[src/rtl/innings_scorer.sv]
// rtl/innings_scorer.sv - per-delivery run/wicket/ball accumulator with batting-team state machine
module innings_scorer #(
  parameter int MAX_BALLS   = 20,
  parameter int MAX_WICKETS = 5
) (
  input  logic        clk_fpga,
  input  logic        reset,
  input  logic        ball_valid,
  input  logic [3:0]  ball_code,
  input  logic        inningOver,
  input  logic        gameOver,
  output logic [11:0] team1Data,
  output logic [11:0] team2Data,
  output logic [7:0]  team1Balls,
  output logic [7:0]  team2Balls,
  output logic [7:0]  balls,
  output logic        batting_team,
  output logic        ball_drop
);

  typedef enum logic [1:0] {
    S_TEAM1 = 2'd0,
    S_BREAK = 2'd1,
    S_TEAM2 = 2'd2,
    S_DONE  = 2'd3
  } state_e;

  localparam logic [7:0] MAX_B = 8'(MAX_BALLS);
  localparam logic [3:0] MAX_W = 4'(MAX_WICKETS);

  state_e     state_q, state_d;
  logic [7:0] runs1_q, runs1_d;
  logic [3:0] wkts1_q, wkts1_d;
  logic [7:0] balls1_q, balls1_d;
  logic [7:0] runs2_q, runs2_d;
  logic [3:0] wkts2_q, wkts2_d;
  logic [7:0] balls2_q, balls2_d;
  logic [7:0] balls_q, balls_d;
  logic       bat_q, bat_d;
  logic       drop_q, drop_d;

  logic       code_illegal;
  logic       code_legal_ball;
  logic       code_wicket;
  logic [7:0] run_inc;
  logic       team1_locked;
  logic       team2_locked;
  logic       batting_locked;
  logic       scoring;
  logic       accept;

  // Runs never wrap; a large total pins at 255.
  function automatic logic [7:0] sat_add(input logic [7:0] a, input logic [7:0] b);
    logic [8:0] s;
    s = {1'b0, a} + {1'b0, b};
    return s[8] ? 8'hFF : s[7:0];
  endfunction

  // Decode the delivery code into run increment and ball/wicket flags.
  always_comb begin
    code_illegal    = (ball_code >= 4'd10);
    code_legal_ball = (ball_code <= 4'd7);
    code_wicket     = (ball_code == 4'd7);
    run_inc         = 8'd0;
    if (ball_code <= 4'd6) begin
      run_inc = {4'd0, ball_code};
    end else if (ball_code == 4'd8 || ball_code == 4'd9) begin
      run_inc = 8'd1;
    end
  end

  // Innings lock and accept/drop decision for the current strobe.
  always_comb begin
    team1_locked   = (wkts1_q >= MAX_W) || (balls1_q >= MAX_B);
    team2_locked   = (wkts2_q >= MAX_W) || (balls2_q >= MAX_B);
    scoring        = (state_q == S_TEAM1) || (state_q == S_TEAM2);
    batting_locked = 1'b1;
    if (state_q == S_TEAM1) begin
      batting_locked = team1_locked;
    end else if (state_q == S_TEAM2) begin
      batting_locked = team2_locked;
    end
    accept = ball_valid && scoring && !code_illegal && !batting_locked;
    drop_d = ball_valid && !accept;
  end

  // Apply an accepted delivery to whichever team is batting.
  always_comb begin
    runs1_d  = runs1_q;
    wkts1_d  = wkts1_q;
    balls1_d = balls1_q;
    runs2_d  = runs2_q;
    wkts2_d  = wkts2_q;
    balls2_d = balls2_q;
    if (accept && state_q == S_TEAM1) begin
      runs1_d = sat_add(runs1_q, run_inc);
      if (code_legal_ball) balls1_d = balls1_q + 8'd1;
      if (code_wicket)     wkts1_d  = wkts1_q + 4'd1;
    end else if (accept && state_q == S_TEAM2) begin
      runs2_d = sat_add(runs2_q, run_inc);
      if (code_legal_ball) balls2_d = balls2_q + 8'd1;
      if (code_wicket)     wkts2_d  = wkts2_q + 4'd1;
    end
  end

  // Innings sequencing; gameOver always wins over inningOver.
  always_comb begin
    state_d = state_q;
    bat_d   = bat_q;
    case (state_q)
      S_TEAM1: begin
        if (gameOver) begin
          state_d = S_DONE;
        end else if (inningOver) begin
          state_d = S_BREAK;
        end
      end
      S_BREAK: begin
        bat_d   = 1'b1;
        state_d = gameOver ? S_DONE : S_TEAM2;
      end
      S_TEAM2: begin
        if (gameOver) state_d = S_DONE;
      end
      S_DONE: begin
        state_d = S_DONE;
      end
      default: begin
        state_d = S_TEAM1;
      end
    endcase
  end

  // Current-batting ball count follows the state being entered, so it stays aligned with the totals.
  always_comb begin
    balls_d = 8'd0;
    if (state_d == S_TEAM1) begin
      balls_d = balls1_d;
    end else if (state_d == S_TEAM2) begin
      balls_d = balls2_d;
    end
  end

  // State and counter registers; reset clears everything without waiting for a clock.
  always_ff @(posedge clk_fpga or posedge reset) begin
    if (reset) begin
      state_q  <= S_TEAM1;
      runs1_q  <= 8'd0;
      wkts1_q  <= 4'd0;
      balls1_q <= 8'd0;
      runs2_q  <= 8'd0;
      wkts2_q  <= 4'd0;
      balls2_q <= 8'd0;
      balls_q  <= 8'd0;
      bat_q    <= 1'b0;
      drop_q   <= 1'b0;
    end else begin
      state_q  <= state_d;
      runs1_q  <= runs1_d;
      wkts1_q  <= wkts1_d;
      balls1_q <= balls1_d;
      runs2_q  <= runs2_d;
      wkts2_q  <= wkts2_d;
      balls2_q <= balls2_d;
      balls_q  <= balls_d;
      bat_q    <= bat_d;
      drop_q   <= drop_d;
    end
  end

  assign team1Data    = {runs1_q, wkts1_q};
  assign team2Data    = {runs2_q, wkts2_q};
  assign team1Balls   = balls1_q;
  assign team2Balls   = balls2_q;
  assign balls        = balls_q;
  assign batting_team = bat_q;
  assign ball_drop    = drop_q;

endmodule

[config.mk]
export PLATFORM = ihp-sg13g2
export DESIGN_NAME = innings_scorer
export DESIGN_NICKNAME = d
export VERILOG_FILES = /design/src/rtl/innings_scorer.sv
export SDC_FILE = /design/constraint.sdc
export NUM_CORES = 1
export LEC_CHECK = 0
export BUFFER_PORTS_ARGS = -buffer_cell sg13g2_buf_2
export CORE_ASPECT_RATIO = 1.75
export CORE_MARGIN = 20
export CORE_UTILIZATION = 49
export DETAILED_ROUTE_END_ITERATION = 6
export PLACE_DENSITY = 0.77
export SKIP_LAST_GASP = 1
export SLEW_MARGIN = 20
export SYNTH_ARGS = -nofsm -noshare
export SYNTH_HDL_FRONTEND = slang
export SYNTH_SLANG_ARGS = --single-unit
[constraint.sdc]
create_clock -name clk_fpga -period 1.1 [get_ports clk_fpga]
set_input_delay 0.22 -clock clk_fpga [delete_from_list [all_inputs] [get_ports clk_fpga]]
set_output_delay 0.22 -clock clk_fpga [all_outputs]
set_load 0.01 [all_outputs]
# After elaboration in Yosys (flattened, before gate mapping)
# Cells that the tools add are included.
# classes
bitwise,1
magnitude_cmp,7
n_eq_ne,7
addsub,6
n_reduce_logical,18
muxes,18
# ops
op,count
two-way mux 8 bit,9
adder 8 x 8 -> 9 bit,2
adder 8 x 1 -> 8 bit (second input constant),2
>= comparator 8 x 5 -> 1 bit (second input constant),2
adder 4 x 1 -> 4 bit (second input constant),2
== test 4 bit (second input constant),2
>= comparator 4 x 3 -> 1 bit (second input constant),2
<= comparator 4 x 3 -> 1 bit (second input constant),2
one-hot mux 2 bit (4 select lines),1
== test 2 bit (second input constant),3
logical AND 1 bit,6
two-way mux 2 bit,3
== test 4 x 3 -> 1 bit (second input constant),1
>= comparator 4 bit (second input constant),1
zero test 2 bit,2
logical OR 1 bit,4
two-way mux 1 bit,4
two-way mux 4 bit,1
AND reduction 2 bit,2
zero test 1 bit,3
AND reduction 3 bit,1
== test 2 x 1 -> 1 bit (second input constant),1
inverter 1 bit,1
# totals
input_bits,9
reg_bits,52
word_cells,67
output_inout_bits,50

# Longest topological paths before layout
# logic_depth
ltp_word,11
depth_mapped,7
depth_no_buf,5

# Worst setup path after synthesis
# OpenSTA, ideal clock, no wires.
# synth_timing
path_type,input-to-reg
startpoint,in ball_code[2]
endpoint,reg runs2_q[4]
setup_time_ns,0.119
arrival_time_ns,1.074
n_path_buf,2
path_stages,7
slack_ns,-0.093
t_required_ns,0.981
path_cell_list,o21ai_1 > and4_1 > buf_8 > and2_1 > buf_8 > nand3_1 > mux2_1
# synth_via
elab_chain_len,7
elab_cells_between_ends,16
classes_between,add/sub (1); order compare (2); eq/ne (2); mux (3); bitwise (1); reduce/logical (7)
# synth_lines
item,line_no,rtl
"start, declared",9,"input logic [3:0] ball_code,"
branches (longest 7 deep; another with adder 8 x 8 -> 9 bit),--,
"end signal, assigned",162,runs2_q <= runs2_d;
"end, declared",35,"logic [7:0] runs2_q, runs2_d;"
# Parallel ways; which one is timed is not known.
# A chain may end at the register's enable or synchronous reset.

# Worst setup path in the final report
# layout_timing
startpoint,reg wkts2_q[1]
endpoint,"reg balls_q[3], in the netlist balls[3]"
# layout_via
elab_chain_len,11
elab_cells_between_ends,13
classes_between,order compare (1); mux (7); reduce/logical (5)
# layout_lines
item,line_no,rtl
"start, declared",36,"logic [3:0] wkts2_q, wkts2_d;"
"start signal, assigned",163,wkts2_q <= wkts2_d;
>= comparator 4 x 3 -> 1 bit *,75,team2_locked = (wkts2_q >= MAX_W) || (balls2_q >= MAX_B);
logical OR 1 bit *,75,
two-way mux 1 bit *,80,end else if (state_q == S_TEAM2) begin
two-way mux 1 bit *,78,if (state_q == S_TEAM1) begin
zero test 1 bit *,83,accept = ball_valid && scoring && !code_illegal && !batting_locked;
logical AND 1 bit *,83,
logical AND 1 bit,99,end else if (accept && state_q == S_TEAM2) begin
two-way mux 8 bit,99,
two-way mux 8 bit,95,if (accept && state_q == S_TEAM1) begin
two-way mux 8 bit,139,end else if (state_d == S_TEAM2) begin
two-way mux 8 bit *,137,if (state_d == S_TEAM1) begin
via balls_d[3],38,"logic [7:0] balls_q, balls_d;"
"end signal, assigned",165,balls_q <= balls_d;
"end, declared",38,
# The timed path passes the listed nets; every way through them passes the cells marked *.

==> reports/metrics.yaml <==
outcome: "finished, violations left"
violations: "setup timing"
yosysMostFrequentCell: "dfrbpq_1"
end_kind: "register"
ant_nets: 0
antenna_found_initial: 0
hpwl_um: 7620
yosysTopAreaCellShare_pct: 47.8
netSwitchingFraction_pct: 15.2
avgSynthCellArea_um2: 16.0
routedWlPerCell_um: 22.3
cp_data_required_time_ns: 1.21
tightest_slew_ns: 0.312
grtUsageTotal_pct: 7.16
yosysSeqAreaShare_pct: 47.8
start_util_pct: 51.8
post-place-cells: 405
drv_fanout: 0
core_area_mm2: 0.00871
whs_ns: 0.174
drive_gt1_share_pct: 20.8
row_count: 32
routabilityCongestion: 0.513
port_buffers: 52
hold_path.class: "in2reg"
fp.dieW_um: 113
crit_arrival_ns: 1.33
ys_types: 29
clock_path_buffers: 2
die_height_um: 167
gr-total-overflow: 0
yosysWarnings: 1
synth_common_cells: "dfrbpq_1 (44), nand2_1 (25), inv_1 (22), o21ai_1 (22), nand3_1 (21)"
viasPerCell: 5.65
crit_path_start_kind: "register"
grt_pass1_wl_um: 14800
io_pins: 59
path_clk_slew_ns: 0.04
grt_setup_unrepaired: "yes"
fp.dieArea_mm2: 0.0188
clock_latency_ns: 0.23
taps: 0
regArea_mm2: 0.00216
grt_pass1_vias: 2374
worst_slack_ns: -0.121
drt_iter0_markers: 144
fillers: 454
antennaDiodeCount: 0
path_max_fanout: 3
maxCapViolations: 0
vias: 2417
powerDensity_mw_per_mm2: 503
total_leakage_power_uw: 0.208
final_nets: 435
finClkSkew_ns: 0.0104
root_buffer: "buf_4"
ctsHoldBuffers: 0
post-route-min-period_ns: 1.22
p_switching_uw: 449
yosys_most_used_dff: "dfrbpq_1"
cts_buffers: 9
fin_setup_tns_ns: -1.44
timing_max_transition_violations_final: 0
metal3_length_um: 3370
synthToLayoutAreaGrowth_pct: 29.9
p_clk_share_pct: 22.1
drc: 0
first_pass_iters: 4
synth_largest_area_cell: "dfrbpq_1"
clock_sinks: 44
htreeDepth: 3
setup_viol: 28
grt_start_max_net_pins: 9
comb_power_share_pct: 5.9
wl_metal2_um: 5590
cts_tree: "built"
yosys_register_bits: 44
multi_input_area_mm2: 0.00212
finalWirelength_um: 9550
synth_area_mm2: 0.00451
final_cells: 428
fin_crit_sh_pct: 111
finalHoldViolCount: 0
peakVddDrop_mv: 3.74
wl_metal4_um: 586
setup.worst_path.class: "reg2reg"
seqPwrFrac_pct: 71.9
syn-instance-count: 282
postLayoutCoreUtil_pct: 67.3
intPower_uw: 2500
timing.fmax_mhz: 819
synth_area_leaders: "dfrbpq_1 (48%), mux2_1 (5.2%), o21ai_1 (4.4%)"
slew_headroom_pct: 87.6
## state kept, by name, indices dropped and copies added, names as in the netlist
name	cells
batting_team	1
state_q	2
runs2_q	8
balls	6
wkts1_q	4
ball_drop	1
team2Balls	5
wkts2_q	4
runs1_q	8
team1Balls	5
## final timing paths
path / startpoint / endpoint / slack, ns / depth (start not counted)
hold reg to reg: wkts1_q[3] / wkts1_q[3] / 0.22 / 0
max in group asynchronous: reset / team1Balls[0] / 0.54 / 3
hold / removal: inningOver / state_q[0] / 0.17 / 3
min in group asynchronous: reset / team2Balls[2] / 0.28 / 2
setup / recovery: wkts2_q[1] / balls[3] / -0.12 / 8
setup reg to reg: wkts2_q[1] / balls[3] / -0.12 / 8
## per-stage QoR
stage               total power, µW  setup slack [ns]  cell area (µm²)
finish                         2950            -0.121             5860
global route                   3030            -0.209             5860
CTS                            2960            -0.122             5790
detailed placement             2320            -0.262             5530
global placement               2310            -0.216             5530
floorplan                      2240           -0.0920             4590
## timing repair
item,4_1_cts,5_1_grt
resized for setup,10,7
endpoints found under the setup margin,27,33
pin swaps,10,12
setup buffers,7,4
## cell type report
class	instances	share of cell area [%]
Inverter	22	2.07
Clock inverter	4	0.372
Clock buffer	9	2.23
Sequential cell	44	36.8
Timing Repair Buffer	146	21.4
Tie cell	7	0.867
Multi-Input combinational cell	196	36.2
## cell families after synthesis
kind of cell | share of synthesized area (%)
buf+inv | 6.51
other cells | 0.161
flops | 47.8
simple gates | 24.6
compound gates | 11.9
xor+xnor | 3.86
mux | 5.23
## cell usage in the layout (no fill, tap or decap), types with 3 or more instances in the layout
cell type  count
buf_1         79
buf_2         60
dfrbpq_1      43
inv_1         25
nand2_1       25
o21ai_1       22
nand3_1       21
nor2b_1       13
mux2_1        13
a21o_1        12
buf_4         12
nor2_1        10
nand2b_1       9
and3_1         8
xnor2_1        8
a22oi_1        8
nor3_2         7
tielo          7
and2_1         6
nand3b_1       6
a21oi_1        5
nand4_1        4
xor2_1         4
buf_8          4
and4_1         3
or2_1          3
a221oi_1       3
## power by group through the flow
stage | Clock [µW] | Combinational [µW] | Sequential (µW)
5_1_grt | 720 | 193 | 2120
4_1_cts | 667 | 173 | 2120
3_3_place_gp | 0 | 168 | 2150
6_report | 653 | 175 | 2120
2_1_floorplan | 0 | 92.6 | 2150
3_5_place_dp | 0 | 171 | 2150
## layer usage
| metal | share of wire (%) | GRT usage, % |
|---|---|---|
| Metal4 | 6.1 | 0.251 |
| Metal3 | 35 | 8.99 |
| Metal2 | 59 | 20.8 |
| Metal5 | 0 | 0 |
## critical path, cell delays in order (launching register included)
cell	delay, ns
dfrbpq_1	0.18
o21ai_1	0.13
and4_1	0.22
buf_2	0.11
buf_8	0.07
buf_1	0.07
nand3_1	0.09
mux2_1	0.14
a21o_1	0.11
Note: power is estimated with default switching activity, not from simulation.
